File: src/rtl/mem_arb_pkg.sv
// Shared definitions for the instruction/data memory port arbiter.
package mem_arb_pkg;

  // Arbiter FSM encoding. IDLE is all-zero so a held-in-reset debug port reads 0.
  typedef enum logic [1:0] {
    ST_IDLE   = 2'd0,
    ST_BUSY_I = 2'd1,
    ST_BUSY_D = 2'd2
  } state_e;

  // Default cycles from issue to read data valid (legal range 1..15).
  localparam int MEM_LAT_DEF = 2;

  // Latency counter width; holds MEM_LAT-1 for the largest legal MEM_LAT.
  localparam int CNT_W = 4;

  // Last-grant register values.
  localparam logic GNT_IF = 1'b0;
  localparam logic GNT_DM = 1'b1;

endpackage

File: src/rtl/mem_port_arbiter_if.sv
// Bus bundle between the pipeline's IF/MEM stages, the arbiter and the single
// memory port.
//
// Handshake: a requester raises *_req with stable address/data and holds it
// until its one-cycle *_done pulse; the arbiter never back-pressures beyond
// the stall outputs. The memory port is fire-and-forget: o_mem_en marks the
// single issue cycle and i_mem_rdata is sampled exactly MEM_LAT cycles later.
interface mem_port_arbiter_if #(
  parameter int ADDR_W = 32,
  parameter int DATA_W = 32
);
  // Fetch requester
  logic              i_if_req;
  logic [ADDR_W-1:0] i_if_addr;
  logic              i_flush;
  logic              o_if_done;
  logic [DATA_W-1:0] o_if_rdata;
  // Data requester
  logic              i_dm_req;
  logic              i_dm_we;
  logic [ADDR_W-1:0] i_dm_addr;
  logic [DATA_W-1:0] i_dm_wdata;
  logic              o_dm_done;
  logic [DATA_W-1:0] o_dm_rdata;
  // Memory port
  logic              o_mem_en;
  logic              o_mem_we;
  logic [ADDR_W-1:0] o_mem_addr;
  logic [DATA_W-1:0] o_mem_wdata;
  logic [DATA_W-1:0] i_mem_rdata;
  // Pipeline stalls
  logic              o_stall_if;
  logic              o_stall_mem;

  // Arbiter side
  modport slave (
    input  i_if_req, i_if_addr, i_flush, i_dm_req, i_dm_we, i_dm_addr,
           i_dm_wdata, i_mem_rdata,
    output o_if_done, o_if_rdata, o_dm_done, o_dm_rdata, o_mem_en, o_mem_we,
           o_mem_addr, o_mem_wdata, o_stall_if, o_stall_mem
  );

  // Pipeline/memory side
  modport master (
    output i_if_req, i_if_addr, i_flush, i_dm_req, i_dm_we, i_dm_addr,
           i_dm_wdata, i_mem_rdata,
    input  o_if_done, o_if_rdata, o_dm_done, o_dm_rdata, o_mem_en, o_mem_we,
           o_mem_addr, o_mem_wdata, o_stall_if, o_stall_mem
  );
endinterface

File: src/rtl/mem_port_arbiter_lat_counter.sv
// Loadable down-counter that times one memory access.
module lat_counter
  import mem_arb_pkg::*;
#(
  parameter int W = CNT_W
) (
  input  logic         i_CLK,
  input  logic         reset,
  input  logic         i_load,
  input  logic [W-1:0] i_load_val,
  input  logic         i_dec,
  output logic         o_zero
);

  logic [W-1:0] r_count;

  // Load on issue, count down while busy, park at zero.
  always_ff @(posedge i_CLK) begin
    if (!reset) begin
      r_count <= '0;
    end else if (i_load) begin
      r_count <= i_load_val;
    end else if (i_dec && (r_count != '0)) begin
      r_count <= r_count - 1'b1;
    end
  end

  assign o_zero = (r_count == '0);

endmodule

File: src/rtl/mem_port_arbiter.sv
// Shares one memory port between instruction fetch and data access.
// One access is in flight at a time; each takes MEM_LAT+1 cycles including
// the return to IDLE. Data wins a tie, except right after a data access,
// when a waiting fetch gets its turn.
module mem_port_arbiter
  import mem_arb_pkg::*;
#(
  parameter int ADDR_W  = 32,
  parameter int DATA_W  = 32,
  parameter int MEM_LAT = MEM_LAT_DEF
) (
  input  logic              i_CLK,
  input  logic              reset,
  mem_port_arbiter_if.slave io_bus,
  output logic [1:0]        o_state
);

  localparam logic [1:0] IDLE   = ST_IDLE;
  localparam logic [1:0] BUSY_I = ST_BUSY_I;
  localparam logic [1:0] BUSY_D = ST_BUSY_D;

  localparam logic [CNT_W-1:0] LAT_LOAD = CNT_W'(MEM_LAT - 1);

  logic [1:0] r_state;
  logic       r_kill;
  logic       r_last_gnt;

  logic w_cnt_zero;
  logic w_if_ok;
  logic w_dm_ok;
  logic w_idle;
  logic w_busy_i;
  logic w_busy_d;
  logic w_pick_dm;
  logic w_issue_if;
  logic w_issue_dm;
  logic w_issue;
  logic w_if_done;
  logic w_dm_done;

  // Arbitration and completion decode; everything is gated by reset so the
  // block is silent while reset is held low.
  always_comb begin
    w_if_ok    = io_bus.i_if_req & ~io_bus.i_flush;
    w_dm_ok    = io_bus.i_dm_req;
    w_idle     = reset & (r_state == IDLE);
    w_busy_i   = reset & (r_state == BUSY_I);
    w_busy_d   = reset & (r_state == BUSY_D);
    // Data wins unless the previous grant was data and a fetch is waiting.
    w_pick_dm  = w_dm_ok & ~(w_if_ok & (r_last_gnt == GNT_DM));
    w_issue_dm = w_idle & w_pick_dm;
    w_issue_if = w_idle & w_if_ok & ~w_pick_dm;
    w_issue    = w_issue_dm | w_issue_if;
    // A flush in the completion cycle itself also kills the fetch.
    w_if_done  = w_busy_i & w_cnt_zero & ~r_kill & ~io_bus.i_flush;
    w_dm_done  = w_busy_d & w_cnt_zero;
  end

  // Main FSM: issue from IDLE, wait out the latency, return to IDLE.
  // r_last_gnt only remembers a data grant across back-to-back accesses; any
  // idle cycle clears it so fresh simultaneous requests still favour data.
  always_ff @(posedge i_CLK) begin
    if (!reset) begin
      r_state    <= IDLE;
      r_kill     <= 1'b0;
      r_last_gnt <= GNT_IF;
    end else begin
      case (r_state)
        IDLE: begin
          if (w_issue_dm) begin
            r_state    <= BUSY_D;
            r_last_gnt <= GNT_DM;
          end else if (w_issue_if) begin
            r_state    <= BUSY_I;
            r_last_gnt <= GNT_IF;
          end else begin
            r_last_gnt <= GNT_IF;
          end
        end
        BUSY_I: begin
          if (io_bus.i_flush) begin
            r_kill <= 1'b1;
          end
          if (w_cnt_zero) begin
            r_state <= IDLE;
            r_kill  <= 1'b0;
          end
        end
        BUSY_D: begin
          if (w_cnt_zero) begin
            r_state <= IDLE;
          end
        end
        default: begin
          r_state <= IDLE;
        end
      endcase
    end
  end

  lat_counter #(.W(CNT_W)) u_lat (
    .i_CLK      (i_CLK),
    .reset      (reset),
    .i_load     (w_issue),
    .i_load_val (LAT_LOAD),
    .i_dec      (w_busy_i | w_busy_d),
    .o_zero     (w_cnt_zero)
  );

  // Output drive: the memory port carries the granted request only in the
  // issue cycle, read data is forwarded only alongside its done pulse.
  always_comb begin
    io_bus.o_mem_en    = w_issue;
    io_bus.o_mem_we    = w_issue_dm & io_bus.i_dm_we;
    io_bus.o_mem_addr  = w_issue_dm ? io_bus.i_dm_addr :
                         (w_issue_if ? io_bus.i_if_addr : {ADDR_W{1'b0}});
    io_bus.o_mem_wdata = w_issue_dm ? io_bus.i_dm_wdata : {DATA_W{1'b0}};
    io_bus.o_if_done   = w_if_done;
    io_bus.o_if_rdata  = w_if_done ? io_bus.i_mem_rdata : {DATA_W{1'b0}};
    io_bus.o_dm_done   = w_dm_done;
    io_bus.o_dm_rdata  = w_dm_done ? io_bus.i_mem_rdata : {DATA_W{1'b0}};
    io_bus.o_stall_if  = reset & io_bus.i_if_req & ~w_if_done;
    io_bus.o_stall_mem = reset & io_bus.i_dm_req & ~w_dm_done;
    o_state            = reset ? r_state : IDLE;
  end

endmodule

File: src/flat_wrapper.sv
// flat-port wrapper written by rule: the top's interface ports become plain ports
module mem_port_arbiter_flat import mem_arb_pkg::*;
#(
  parameter int ADDR_W  = 32,
  parameter int DATA_W  = 32,
  parameter int MEM_LAT = MEM_LAT_DEF
)
  (i_CLK, reset, o_state, io_bus_i_if_req, io_bus_i_if_addr, io_bus_i_flush, io_bus_i_dm_req, io_bus_i_dm_we, io_bus_i_dm_addr, io_bus_i_dm_wdata, io_bus_i_mem_rdata, io_bus_o_if_done, io_bus_o_if_rdata, io_bus_o_dm_done, io_bus_o_dm_rdata, io_bus_o_mem_en, io_bus_o_mem_we, io_bus_o_mem_addr, io_bus_o_mem_wdata, io_bus_o_stall_if, io_bus_o_stall_mem);
  mem_port_arbiter_if #(.ADDR_W(ADDR_W), .DATA_W(DATA_W)) io_bus_i ();
  input  logic i_CLK;
  input  logic reset;
  output logic [1:0] o_state;
  input wire logic [$bits(io_bus_i.i_if_req)-1:0] io_bus_i_if_req;
  input wire logic [$bits(io_bus_i.i_if_addr)-1:0] io_bus_i_if_addr;
  input wire logic [$bits(io_bus_i.i_flush)-1:0] io_bus_i_flush;
  input wire logic [$bits(io_bus_i.i_dm_req)-1:0] io_bus_i_dm_req;
  input wire logic [$bits(io_bus_i.i_dm_we)-1:0] io_bus_i_dm_we;
  input wire logic [$bits(io_bus_i.i_dm_addr)-1:0] io_bus_i_dm_addr;
  input wire logic [$bits(io_bus_i.i_dm_wdata)-1:0] io_bus_i_dm_wdata;
  input wire logic [$bits(io_bus_i.i_mem_rdata)-1:0] io_bus_i_mem_rdata;
  output wire logic [$bits(io_bus_i.o_if_done)-1:0] io_bus_o_if_done;
  output wire logic [$bits(io_bus_i.o_if_rdata)-1:0] io_bus_o_if_rdata;
  output wire logic [$bits(io_bus_i.o_dm_done)-1:0] io_bus_o_dm_done;
  output wire logic [$bits(io_bus_i.o_dm_rdata)-1:0] io_bus_o_dm_rdata;
  output wire logic [$bits(io_bus_i.o_mem_en)-1:0] io_bus_o_mem_en;
  output wire logic [$bits(io_bus_i.o_mem_we)-1:0] io_bus_o_mem_we;
  output wire logic [$bits(io_bus_i.o_mem_addr)-1:0] io_bus_o_mem_addr;
  output wire logic [$bits(io_bus_i.o_mem_wdata)-1:0] io_bus_o_mem_wdata;
  output wire logic [$bits(io_bus_i.o_stall_if)-1:0] io_bus_o_stall_if;
  output wire logic [$bits(io_bus_i.o_stall_mem)-1:0] io_bus_o_stall_mem;
  assign io_bus_i.i_if_req = io_bus_i_if_req;
  assign io_bus_i.i_if_addr = io_bus_i_if_addr;
  assign io_bus_i.i_flush = io_bus_i_flush;
  assign io_bus_i.i_dm_req = io_bus_i_dm_req;
  assign io_bus_i.i_dm_we = io_bus_i_dm_we;
  assign io_bus_i.i_dm_addr = io_bus_i_dm_addr;
  assign io_bus_i.i_dm_wdata = io_bus_i_dm_wdata;
  assign io_bus_i.i_mem_rdata = io_bus_i_mem_rdata;
  assign io_bus_o_if_done = io_bus_i.o_if_done;
  assign io_bus_o_if_rdata = io_bus_i.o_if_rdata;
  assign io_bus_o_dm_done = io_bus_i.o_dm_done;
  assign io_bus_o_dm_rdata = io_bus_i.o_dm_rdata;
  assign io_bus_o_mem_en = io_bus_i.o_mem_en;
  assign io_bus_o_mem_we = io_bus_i.o_mem_we;
  assign io_bus_o_mem_addr = io_bus_i.o_mem_addr;
  assign io_bus_o_mem_wdata = io_bus_i.o_mem_wdata;
  assign io_bus_o_stall_if = io_bus_i.o_stall_if;
  assign io_bus_o_stall_mem = io_bus_i.o_stall_mem;
  mem_port_arbiter #(.ADDR_W(ADDR_W), .DATA_W(DATA_W), .MEM_LAT(MEM_LAT)) u_core (.i_CLK(i_CLK), .reset(reset), .io_bus(io_bus_i), .o_state(o_state));
endmodule
File: config.mk
export PLATFORM = asap7
export DESIGN_NAME = mem_port_arbiter_flat
export DESIGN_NICKNAME = d
export VERILOG_FILES = /design/src/rtl/mem_arb_pkg.sv /design/src/rtl/mem_port_arbiter_if.sv /design/src/rtl/mem_port_arbiter_lat_counter.sv /design/src/rtl/mem_port_arbiter.sv /design/src/flat_wrapper.sv
export SDC_FILE = /design/constraint.sdc
export NUM_CORES = 1
export LEC_CHECK = 0
export BUFFER_PORTS_ARGS = -buffer_cell BUFx2_ASAP7_75t_R
export CAP_MARGIN = 10
export CELL_PAD_IN_SITES_DETAIL_PLACEMENT = 1
export CELL_PAD_IN_SITES_GLOBAL_PLACEMENT = 2
export CORE_MARGIN = 1
export CORE_UTILIZATION = 12
export CORNER = TC
export CTS_BUF_LIST = BUFx16f_ASAP7_75t_R
export CTS_CLUSTER_DIAMETER = 10
export CTS_CLUSTER_SIZE = 12
export DETAILED_ROUTE_END_ITERATION = 8
export PLACE_DENSITY_LB_ADDON = 0.1
export SLEW_MARGIN = 25
export SYNTH_ARGS = -nofsm -noshare
export SYNTH_HDL_FRONTEND = slang
export SYNTH_SLANG_ARGS = --single-unit
File: constraint.sdc
# times in ps, capacitances in fF
create_clock -name i_CLK -period 245 [get_ports i_CLK]
set_clock_uncertainty 15 [all_clocks]
set_input_delay 12.25 -clock i_CLK [delete_from_list [all_inputs] [get_ports i_CLK]]
set_output_delay 12.25 -clock i_CLK [all_outputs]
set_load 1 [all_outputs]
# [Word level (Yosys, flattened, before mapping)]
# Cells that the tools add are included.
[word_totals] ff_bits=8 in_bits=134 out_inout_bits=136 wordCells=62
[op_classes] n_eq_ne=4 n_bitwise=27 n_reduce_logical=10 mux=15 addsub=1
[op_table] cell="$mux 32" count=5
[op_table] cell="$and 1x1->1" count=18
[op_table] cell="$mux 2" count=4
[op_table] cell="$not 1->1" count=7
[op_table] cell="$mux 1" count=5
[op_table] cell="$logic_not 4->1" count=1
[op_table] cell="$pmux 2 s2" count=1
[op_table] cell="$reduce_and 2->1" count=2
[op_table] cell="$reduce_bool 2->1" count=2
[op_table] cell="$reduce_bool 4->1" count=1
[op_table] cell="$reduce_or 2->1" count=2
[op_table] cell="$sub 4x1->4 const B" count=1
[op_table] cell="$ne 3x1->1 const B" count=1
[op_table] cell="$eq 2x1->1 const B" count=1
[op_table] cell="$eq 2x2->1 const B" count=1
[op_table] cell="$logic_not 2->1" count=1
[op_table] cell="$ne 2x1->1 const B" count=1
[op_table] cell="$or 1x1->1" count=2
[op_table] cell="$logic_and 1x1->1" count=1

# [Longest topological paths before layout]
# Gate-level depths: netlist of run 1.
[logic_depth] word_depth=10 ltp_mapped=6 mapped_depth_nobuf=4

# [Hierarchy]
# From an unflattened synthesis of run 1, not the netlist that was laid out.
[unflattened] cells_unflattened=336 hier_area_um2=35.444
[modules_own_cells] mod="mem_port_arbiter" area_per_inst_um2=32.091 n_inst=1 cells_each=311 seq_area_each_um2=1.166
[modules_own_cells] mod="lat_counter" area_per_inst_um2=3.353 n_inst=1 cells_each=25 seq_area_each_um2=1.166

# [Least setup slack after synthesis of run 1]
# No wires, ideal clock.
[synth_timing] path_kind="reg2reg" from="register u_core.r_state[0]" to="register u_core.u_lat.r_count[2]" stages_incl_launch_ff=5 synth_period_minus_slack_ps=240.0 setup_time_ps=16.7 slack_ps=5.0 required_time_ps=213.3 path_buffers=0 arrival_ps=208.3 cell_sequence="DFFHQNx1 > XNOR2x2 > OR4x2 > XNOR2x2 > AND2x2"
[synth_between] elab_chain_cells=6 word_cells_on_any_way=13 cone_classes="eq/ne (2); bitwise (8); reduce/logical (3)"
[synth_lines] item="from (decl)" line_no="mem_port_arbiter.sv:24" source="logic [1:0] r_state;"
[synth_lines] item="from (signal assigned)" line_no="mem_port_arbiter.sv:64" source="r_state <= IDLE;"
[synth_lines] item="from (signal assigned)" line_no="mem_port_arbiter.sv:71" source="r_state <= BUSY_D;"
[synth_lines] item="from (signal assigned)" line_no="mem_port_arbiter.sv:74" source="r_state <= BUSY_I;"
[synth_lines] item="$logic_not 2->1" line_no="mem_port_arbiter.sv:46" source="w_idle = reset & (r_state == IDLE);"
[synth_lines] item="$and 1x1->1" line_no="mem_port_arbiter.sv:46"
[synth_lines] item="$and 1x1->1 (2 in series)" line_no="mem_port_arbiter.sv:52" source="w_issue_if = w_idle & w_if_ok & ~w_pick_dm;"
[synth_lines] item="$or 1x1->1" line_no="mem_port_arbiter.sv:53" source="w_issue = w_issue_dm | w_issue_if;"
[synth_lines] item="$reduce_or 2->1 (no source line)"
[synth_lines] item="to (signal assigned)" line_no="mem_port_arbiter_lat_counter.sv:22" source="r_count <= i_load_val;"
[synth_lines] item="to (signal assigned)" line_no="mem_port_arbiter_lat_counter.sv:24" source="r_count <= r_count - 1'b1;"
[synth_lines] item="to (decl)" line_no="mem_port_arbiter_lat_counter.sv:15" source="logic [W-1:0] r_count;"
# Several ways; a longest one is shown, not always the timed one.
# A chain may end at the register's enable or synchronous reset.

# [Worst setup path in the final report of run 1]
[layout_timing] from="register u_core.u_lat.r_count[0]" to="output io_bus_o_if_rdata[11]"
[layout_between] elab_chain_cells=5
[layout_lines] item="$logic_not 4->1" line_no="mem_port_arbiter_lat_counter.sv:28" source="assign o_zero = (r_count == '0);"
[layout_lines] item="$and 1x1->1 (3 in series)" line_no="mem_port_arbiter.sv:55" source="w_if_done = w_busy_i & w_cnt_zero & ~r_kill & ~io_bus.i_flush;"
[layout_lines] item="$mux 32" line_no="mem_port_arbiter.sv:119" source="io_bus.o_if_rdata = w_if_done ? io_bus.i_mem_rdata : {DATA_W{1'b0}};"
[layout_lines] item="to (decl)" line_no="flat_wrapper.sv:22" source="output wire logic [$bits(io_bus_i.o_if_rdata)-1:0] io_bus_o_if_rdata;"
# No other way between the ends.

==> flow_metrics.env, run 1 <==
export IMPL_outcome="finished, violations left"
export IMPL_violations="setup timing"
export IMPL_final_setup_viol_count=134
export IMPL_cts_buffers_inserted=3
export IMPL_initial_core_util_pct=12.1
export IMPL_rrSetupSlack_ps=-10
export IMPL_tightest_slew_ps=48.6
export IMPL_clkPwrFrac_pct=32.9
export IMPL_fp_dieH_microns=15.3
export IMPL_drive_gt1_share_pct=80.9
export IMPL_postRouteAntennaNets=0
export IMPL_cts_tree="done"
export IMPL_synthesis_area_sq_um=21.3
export IMPL_timing_final_crit_share_pct=115
export IMPL_maxSlewHeadroom_pct=84.8
export IMPL_place_gp_congestion=0.563
export IMPL_cp_slowest_stage_delay_ps=55
export IMPL_whs_ps=8.14
export IMPL_dieArea_sq_um=235
export IMPL_grt_ovfl_total=0
export IMPL_hold_violations=0
export IMPL_hold_path_endpoint="u_core.r_kill"
export IMPL_crit_start="u_core.u_lat.r_count[0]"
export IMPL_seq_area_sq_um=2.35
export IMPL_crit_buf_inv=2
export IMPL_layout_commonest_cell="BUFx2"
export IMPL_die_w_microns=15.3
export IMPL_cp_start_kind="flop"
export IMPL_detail_route_vias_per_cell=5.62
export IMPL_num_vias=3408
export IMPL_yosys_warnings=1
export IMPL_critPathTopFamily="simple AND/OR/NAND/NOR gates"
export IMPL_cts_root_buffer="BUFx16f"
export IMPL_postLayoutCellArea_sq_um=50.1
export IMPL_portBuffers=269
export IMPL_syn_nets=345
export IMPL_drt_total_wl_microns=1340
export IMPL_p_switching_uw=88.2
export IMPL_period_minus_slack_ps=281
export IMPL_core_area_sq_um=176
export IMPL_combPwrFrac_pct=53.5
export IMPL_grt_total_usage_pct=6.08
export IMPL_final_max_slew_viol_count=0
export IMPL_syn_mean_instance_area_sq_um=0.101
export IMPL_grt_max_degree=36
export IMPL_rows=49
export IMPL_grt_pass1_vias=3421
export IMPL_rsz0062_at_grt="true"
export IMPL_fillerInstances=1106
export IMPL_slowest_stage="DFFHQNx1"
export IMPL_power_density_nw_per_um2=6390
export IMPL_ys_seq_area_share_pct=10.9
export IMPL_crit_arrival_ps=254
export IMPL_hold_class="in -> reg"
export IMPL_path_cells="AND5x1 -> AND4x2 -> BUFx3 -> AND2x2 -> BUFx2"
export IMPL_cts_sinks=8
export IMPL_synthCells=211
export IMPL_setup_ws_ps=-36.2
export IMPL_synth_cell_types=27
export IMPL_worstPathRequired_ps=218
export IMPL_multi_input_area_sq_um=16.7
export IMPL_cp_max_fo=5
export IMPL_r2r_cells=5
export IMPL_power_share_switching_pct=27.5
export IMPL_htreeDepth=1
export IMPL_ios=270
export IMPL_whs_path_depth=3
export IMPL_synth_seq_cells=8
export IMPL_rr_endpoint="u_core.u_lat.r_count[2]"
export IMPL_p_int_uw=232
export IMPL_clkLatencyLatePin_ps=35
export IMPL_drv_cap=0
export IMPL_drc=0
export IMPL_grt_pass1_wl_microns=1810
export IMPL_syn_to_final_growth_pct=135
export IMPL_nets=644
export IMPL_holdCritStartpoint="io_bus_i_flush"
export IMPL_critical_path_class="reg -> out"
export IMPL_cts_buffer_depth=2
export IMPL_place_ws_ps=-13.9
export IMPL_timing_rr_start="u_core.r_state[1]"
export IMPL_clkTransAtPathRegs_ps=7
export IMPL_pwr_share_seq_pct=13.6
export IMPL_layout_common_cells="BUFx2 (206), BUFx3 (86), AND2x2 (70)"
export IMPL_end_kind="primary output"
export IMPL_leakagePower_uw=0.0615
export IMPL_place_hpwl_microns=1100
export IMPL_place_area_sq_um=43.9
export IMPL_routedWlPerCell_microns=2.21
export IMPL_n_antenna_cell=0
export IMPL_drtPass1Iterations=3
export IMPL_peakVddDrop_v=0.00193
export IMPL_drtIter0Drc=62
export IMPL_max_freq_mhz=3560
==> how the worst max path moves through the flow <==
| stage | to | slack, ps | cells past startpoint |
|---|---|---|---|
| CTS | io_bus_o_if_rdata[6] | -37 | 6 |
| global placement | io_bus_o_mem_addr[21] | -10 | 6 |
| detailed placement | io_bus_o_mem_addr[24] | -14 | 6 |
| floorplan | u_core.u_lat.r_count[2] | 5 | 4 |
| global route | io_bus_o_if_rdata[22] | -45 | 5 |
| finish | io_bus_o_if_rdata[11] | -36 | 5 |
==> sequential cells by signal (all words and copies together) (netlist names) <==
| name | cells |
|---|---|
| u_core.u_lat.r_count | 4 |
| u_core.r_state | 2 |
| u_core.r_kill | 1 |
| u_core.r_last_gnt | 1 |
==> cell type report <==
cell class / instances / share of cell area, %
multi-input combinational: 169 / 33.4
clock buffer: 3 / 1.92
sequential: 8 / 4.68
inverter: 11 / 1.11
tap: 98 / 5.70
timing repair buffer: 317 / 53.2
==> metal layers <==
| metal | routed length (microns) | global-route usage (%) | share of wire (%) |
|---|---|---|---|
| M2 | 441 | 11.3 | 33 |
| M3 | 520 | 10.2 | 39 |
| M4 | 199 | 4.04 | 15 |
| M5 | 180 | 4.92 | 13 |
| M6 | 0 | 0 | 0 |
| M7 | 0 | 0 | 0 |
==> Yosys cell counts <==
master,instances,area (sq um)
OA21x2,3,0.306
BUFx2,16,1.17
OR4x2,1,0.117
OAI21x1,1,0.117
OA211x2,2,0.233
AO21x1,1,0.0875
NOR2x1,1,0.0875
BUFx6f,2,0.292
AND3x1,38,3.32
DFFHQNx1,8,2.33
OR3x1,1,0.0875
OA31x2,1,0.219
INVx1,10,0.437
AOI21x1,1,0.117
AND2x2,70,6.12
NAND2x1,5,0.437
AND2x4,1,0.146
AND4x2,2,0.233
INVx3,1,0.0729
BUFx3,4,0.350
BUFx4f,1,0.117
AO32x1,34,3.97
AND5x1,1,0.117
AND3x2,1,0.102
XNOR2x2,3,0.481
NOR2x2,1,0.146
OR5x2,1,0.131
==> kinds of logic after synthesis <==
family | count (synthesis) | share of synthesized area (%)
AO/OA/AOI/OAI | 43 | 23.6
XOR/XNOR | 3 | 2.25
buffers and inverters | 34 | 11.4
flip-flops | 8 | 10.9
AND/OR/NAND/NOR | 123 | 51.8
==> power groups by stage <==
stage	clock, uW	sequential, uW	combinational [uW]
global route	109	43.7	180
floorplan	0	44.8	61.6
global placement	0	44.8	136
finish	106	43.6	171
detailed placement	0	44.8	136
CTS	107	43.4	141
==> what timing repair did <==
action	4_1_cts	5_1_grt
setup endpoints to repair	135	134
hold buffers	1	0
gates resized for setup	7	110
pin swaps	4	56
endpoints found under the hold margin	2	0
setup buffers	5	12
gates cloned	0	10
==> per-stage QoR <==
| step | util (%) | std cells | TNS, ps | total power, uW |
|---|---|---|---|---|
| after detailed placement | 25.0 | 575 | -994 | 181 |
| final | 28.5 | 606 | -3608 | 320 |
| after CTS | 25.9 | 584 | -4071 | 291 |
| after floorplan | - | 211 | 0 | 106 |
| after global routing | 28.5 | 606 | -4679 | 333 |
| after global placement | 25.0 | 575 | -698 | 181 |
==> tightest hold or removal path, delay by kind of cell <==
family / cells / cell delay (ps)
and+or+nand+nor: 1 / 16
buffers and inverters: 1 / 19
AOI/OAI and AO/OA: 1 / 21
(Power assumes the default switching activity.)
==> run 2: changes to the inputs <==
--- a/config.mk
+++ b/config.mk
@@ -8,9 +8,9 @@
 export BUFFER_PORTS_ARGS = -buffer_cell BUFx2_ASAP7_75t_R
 export CAP_MARGIN = 10
 export CELL_PAD_IN_SITES_DETAIL_PLACEMENT = 1
-export CELL_PAD_IN_SITES_GLOBAL_PLACEMENT = 2
+export CELL_PAD_IN_SITES_GLOBAL_PLACEMENT = 1
 export CORE_MARGIN = 1
-export CORE_UTILIZATION = 12
+export CORE_UTILIZATION = 17
 export CORNER = TC
 export CTS_BUF_LIST = BUFx16f_ASAP7_75t_R
 export CTS_CLUSTER_DIAMETER = 10
==> run 2 against run 1 <==
  * The run still ends with setup timing unresolved
  * Critical path type unchanged
  * Core utilization is 11 points higher
  * Design area is 1.6% lower
  * Global-route usage rose by 2.0 points
  * Largest cell class unchanged
  * Via count is 2.3% higher
  * Largest power group unchanged
  * Count of clock-buffer cells in the layout did not move
  * Register-to-register slack got worse by 13 ps
==> flow_metrics.env, run 2 (synthesis results as in run 1) <==
export IMPL_cts_buffers_inserted=3
export IMPL_total_power_uw=317
export IMPL_nets=637
export IMPL_max_freq_mhz=3560
export IMPL_final_max_slew_viol_count=0
export IMPL_hold_class="in -> reg"
export IMPL_grt_total_usage_pct=8.06
export IMPL_rsz0062_at_grt="true"
export IMPL_drv_cap=0
export IMPL_portBuffers=269
export IMPL_dieArea_sq_um=174
export IMPL_whs_ps=9.16
export IMPL_layout_commonest_cell="BUFx2"
export IMPL_whs_path_depth=3
export IMPL_drc=0
export IMPL_n_antenna_cell=0
export IMPL_grt_ovfl_total=0
export IMPL_core_area_sq_um=124
export IMPL_slowest_stage="DFFHQNx1"
export IMPL_initial_core_util_pct=17.2
export IMPL_grt_pass1_vias=3453
export IMPL_reg_largest_list="u_core.u_lat.r_count: 4 flops, u_core.r_state: 2 flops"
export IMPL_leakagePower_uw=0.0620
export IMPL_drive_gt1_share_pct=80.2
export IMPL_ios=270
export IMPL_end_kind="primary output"
export IMPL_maxSlewHeadroom_pct=84.4
export IMPL_htreeDepth=1
export IMPL_hold_violations=0
export IMPL_outcome="finished, violations left"
export IMPL_setup_ws_ps=-35.9
export IMPL_layout_common_cells="BUFx2 (198), BUFx3 (89), AND2x2 (69)"
export IMPL_place_gp_congestion=0.550
export IMPL_period_minus_slack_ps=281
export IMPL_r2r_cells=6
export IMPL_crit_arrival_ps=254
export IMPL_grt_max_degree=33
export IMPL_violations="setup timing"
export IMPL_postRouteAntennaNets=0
export IMPL_clkTransAtPathRegs_ps=7
export IMPL_cts_sinks=8
export IMPL_fin_cells=583
export IMPL_largest_register="u_core.u_lat.r_count"
export IMPL_tightest_slew_ps=49.8
export IMPL_final_setup_viol_count=135
export IMPL_cp_start_kind="flop"
export IMPL_drtIter0Drc=50
export IMPL_power_density_nw_per_um2=6430
export IMPL_fillerInstances=909
export IMPL_place_hpwl_microns=994
export IMPL_syn_to_final_growth_pct=131
export IMPL_drt_total_wl_microns=1240
export IMPL_num_vias=3488
export IMPL_fp_dieH_microns=13.2
export IMPL_rrSetupSlack_ps=-23
export IMPL_path_cells="INVx1 -> AND2x2 -> AND4x2 -> BUFx6f -> AND2x2 -> BUFx2"
export IMPL_dp_cells=559
export IMPL_peakVddDrop_v=0.00279
export IMPL_timing_final_crit_share_pct=115
export IMPL_timing_critical_path_mode_cell="AND2x2"
export IMPL_grt_pass1_wl_microns=1820
export IMPL_holdCritStartpoint="io_bus_i_flush"
export IMPL_clkLatencyLatePin_ps=34
export IMPL_cts_buffer_depth=2
export IMPL_die_w_microns=13.2
export IMPL_critical_path_class="reg -> out"
export IMPL_worstPathRequired_ps=218
export IMPL_detail_route_vias_per_cell=5.98
export IMPL_rr_endpoint="u_core.u_lat.r_count[2]"
export IMPL_timing_rr_start="u_core.r_state[0]"
export IMPL_largest_reg_flops=4
export IMPL_rows=41
export IMPL_cts_tree="done"
export IMPL_cts_root_buffer="BUFx16f"
export IMPL_cp_slowest_stage_delay_ps=61
export IMPL_hold_path_endpoint="u_core.r_kill"
export IMPL_routedWlPerCell_microns=2.13
export IMPL_drtPass1Iterations=3
export IMPL_cp_max_fo=12
## run 2: cell types whose count changed in the layout (fill, tap and decap cells not counted), moves of 2 or more
cell and delta:
BUFx6f -3, BUFx3 +3, BUFx2 -8, BUFx12f +2
## run 2: cell type report
class / instances / area, sq um / share of cell area [%]
timing repair buffer: 310 / 26.3 / 53.4
tap: 82 / 2.39 / 4.85
multi-input combinational: 169 / 16.8 / 34.0
inverter: 11 / 0.539 / 1.09
clock buffer: 3 / 0.962 / 1.95
sequential: 8 / 2.33 / 4.73
## run 2: worst max-delay path by stage
stage                     cells past startpoint  slack (ps)                    start                 endpoint
after floorplan                               4           5        u_core.r_state[0]  u_core.u_lat.r_count[2]
after global placement                        6          -3        u_core.r_state[1]     io_bus_o_mem_addr[2]
after detailed placement                      6          -7        u_core.r_state[1]     io_bus_o_mem_addr[8]
after CTS                                     5         -35  u_core.u_lat.r_count[0]     io_bus_o_if_rdata[0]
after global routing                          6         -45        u_core.r_state[0]     io_bus_o_if_rdata[4]
final                                         6         -36        u_core.r_state[0]    io_bus_o_if_rdata[25]
## run 2: power breakdown
part	leakage, uW	total, uW	internal, uW	switching (uW)
clock network	0.00153	105	84.3	20.9
logic	0.0586	169	104	64.4
registers	0.00178	43.3	41.8	1.49
total	0.0620	317	230	86.8
## run 2: repair_timing
action | CTS | global route
pin swaps | 60 | 13
cloned | 7 | 2
hold buffers | 1 | 0
gates resized for setup | 112 | 12
endpoints found under the setup margin | 133 | 136
setup buffers | 9 | 3
endpoints found under the hold margin | 1 | 0
## run 2: through the flow
| stage | setup slack [ps] | util (%) | TNS [ps] | instance area, sq um |
|---|---|---|---|---|
| final | -35.9 | 39.9 | -3064 | 49.3 |
| after CTS | -35.1 | 39.4 | -2989 | 48.7 |
| after floorplan | 5.01 | - | 0 | 21.3 |
| after detailed placement | -6.81 | 35.1 | -259 | 43.5 |
| after global placement | -2.88 | 35.1 | -92.0 | 43.5 |
| after global routing | -44.8 | 39.9 | -4164 | 49.3 |
## run 2: routing by layer
layer	vias up	routed length [microns]	GRT usage, %
M1	1345	-	-
M2	1658	434	15.9
M3	321	514	14.2
M4	164	152	4.81
M5	0	141	5.25
M6	0	0	0
M7	-	0	0
## run 2: critical path: cells and delay by family (launching register included)
family	cells	cell delay [ps]
AND/OR/NAND/NOR	3	92
buffers and inverters	3	65
flip-flops	1	61
==> run 3: changes to the inputs <==
--- a/config.mk
+++ b/config.mk
@@ -12,7 +12,6 @@
 export CORE_MARGIN = 1
 export CORE_UTILIZATION = 17
 export CORNER = TC
-export CTS_BUF_LIST = BUFx16f_ASAP7_75t_R
 export CTS_CLUSTER_DIAMETER = 10
 export CTS_CLUSTER_SIZE = 12
 export DETAILED_ROUTE_END_ITERATION = 8
==> run 3 against run 2 <==
  * The run still ends with setup timing unresolved
  * Sequential share of layout area barely moved
  * Worst setup slack got worse by 11 ps
  * Non-clock buffer count rose by 6
  * Critical path type unchanged
  * Highest routed layer unchanged
  * Core utilization rose by 0.35 points
  * Critical path depth fell by 1
  * Clock power fell by 66%
  * Hold slack got worse by 4.2 ps
  * First-iteration DRC count rose by 6.0%
==> flow_metrics.env, run 3 (synthesis results as in run 1) <==
export IMPL_outcome="finished, violations left"
export IMPL_violations="setup timing"
export IMPL_num_vias=3552
export IMPL_power_density_nw_per_um2=5120
export IMPL_hold_violations=0
export IMPL_largest_register="u_core.u_lat.r_count"
export IMPL_top_layer_used="M5"
export IMPL_drtIter0Drc=53
export IMPL_place_hpwl_microns=994
export IMPL_leakagePower_uw=0.0622
export IMPL_critical_path_endpoint="io_bus_o_if_rdata[26]"
export IMPL_drt_total_wl_microns=1260
export IMPL_cts_sinks=8
export IMPL_grt_ovfl_total=0
export IMPL_timing_final_crit_share_pct=119
export IMPL_nets=643
export IMPL_max_freq_mhz=3420
export IMPL_peakVddDrop_v=0.00157
export IMPL_end_kind="primary output"
export IMPL_fp_dieH_microns=13.2
export IMPL_dr_wl_m3_microns=525
export IMPL_fillerInstances=912
export IMPL_dieArea_sq_um=174
export IMPL_cts_root_buffer="BUFx4"
export IMPL_place_gp_congestion=0.550
export IMPL_rrSetupSlack_ps=-22
export IMPL_place_area_sq_um=43.5
export IMPL_setup_ws_ps=-47.4
export IMPL_crit_arrival_ps=265
export IMPL_cts_buffer_depth=2
export IMPL_final_max_slew_viol_count=0
export IMPL_rsz0062_at_grt="true"
export IMPL_detail_route_vias_per_cell=6.03
export IMPL_initial_core_util_pct=17.2
export IMPL_n_antenna_cell=0
export IMPL_final_setup_tns_ps=-4832
export IMPL_drive_gt1_share_pct=80.7
export IMPL_tightest_slew_ps=50.3
export IMPL_final_core_util_pct=40.2
export IMPL_htreeDepth=1
export IMPL_cp_start_kind="flop"
export IMPL_maxSlewHeadroom_pct=84.3
export IMPL_clkLatencyLatePin_ps=46
export IMPL_worstPathRequired_ps=218
export IMPL_postLayoutCellArea_sq_um=49.8
export IMPL_portBuffers=269
export IMPL_grt_total_usage_pct=8.22
export IMPL_rows=41
export IMPL_layout_commonest_cell="BUFx2"
export IMPL_grt_max_degree=33
export IMPL_die_w_microns=13.2
export IMPL_layout_common_cells="BUFx2 (199), BUFx3 (90), AND2x2 (70)"
export IMPL_period_minus_slack_ps=292
export IMPL_routedWlPerCell_microns=2.14
export IMPL_rr_endpoint="u_core.u_lat.r_count[2]"
export IMPL_drv_cap=0
export IMPL_core_area_sq_um=124
export IMPL_r2r_cells=6
export IMPL_clkTransAtPathRegs_ps=13
export IMPL_syn_to_final_growth_pct=133
export IMPL_ios=270
export IMPL_wl_m2_microns=443
export IMPL_cts_buffers_inserted=3
export IMPL_grt_pass1_vias=3522
export IMPL_hold_class="in -> reg"
export IMPL_cp_max_fo=12
export IMPL_largest_reg_flops=4
export IMPL_multi_input_area_sq_um=16.8
export IMPL_crit_start="u_core.u_lat.r_count[2]"
export IMPL_drtPass1Iterations=3
export IMPL_seq_area_sq_um=2.33
export IMPL_final_setup_viol_count=135
export IMPL_postRouteAntennaNets=0
export IMPL_grt_pass1_wl_microns=1860
export IMPL_drc=0
export IMPL_timing_rr_start="u_core.r_state[0]"
export IMPL_wl_m4_microns=149
export IMPL_reg_largest_list="u_core.u_lat.r_count: 4 flops, u_core.r_state: 2 flops"
export IMPL_cts_tree="done"
export IMPL_critical_path_class="reg -> out"
-- run 3: cell types whose count changed in the layout (fill, tap and decap cells not counted), sizes merged --
| cell | change |
|---|---|
| BUF | +6 |
-- run 3: through the flow --
stage          setup WS (ps)  power (uW)  hold slack [ps]  std cells
2_1_floorplan           5.01         106             20.1        211
3_3_place_gp           -2.88         179             30.4        559
3_5_place_dp           -6.81         180             30.9        559
4_1_cts                -48.1         251             4.28        586
5_1_grt                -59.1         265             6.99        589
6_report               -47.4         255             4.93        589
-- run 3: where the power goes --
part	internal [uW]	total, uW	switching, uW
combinational	110	176	66.2
clock	21.9	35.6	13.7
sequential	41.4	42.9	1.51
total	173	255	81.4
-- run 3: worst min-delay path by stage --
stage,cells past startpoint,endpoint,slack (ps),startpoint
2_1_floorplan,2,u_core.r_kill,20,io_bus_i_flush
3_3_place_gp,2,u_core.r_kill,30,reset
3_5_place_dp,2,u_core.r_kill,31,reset
4_1_cts,3,u_core.u_lat.r_count[0],4,reset
5_1_grt,3,u_core.u_lat.r_count[0],7,reset
6_report,3,u_core.u_lat.r_count[0],5,reset
-- run 3: area by class of cell --
cell class,instances,share of cell area [%]
sequential,8,4.69
timing repair buffer,316,55.1
tap,82,4.80
multi-input combinational,169,33.7
inverter,11,1.08
clock buffer,3,0.615
-- run 3: critical path: stages, from the launching register on --
cell and delay, ps:
DFFHQNx1 58, AND5x1 47, AND4x2 46, BUFx6f 26, AND2x2 21, BUFx2 18
-- run 3: timing repair --
action	in CTS	in global routing
setup endpoints to repair	134	137
setup buffers	12	3
gates cloned	10	2
hold endpoints to repair	1	0
pin swaps	57	31
hold buffers	2	0
gates resized for setup	120	15
-- run 3: layer usage --
layer / vias up / GRT usage, %
M7: - / 0
M6: 0 / 0
M5: 0 / 5.20
M4: 163 / 4.61
M3: 317 / 14.7
M2: 1715 / 16.4
M1: 1357 / -
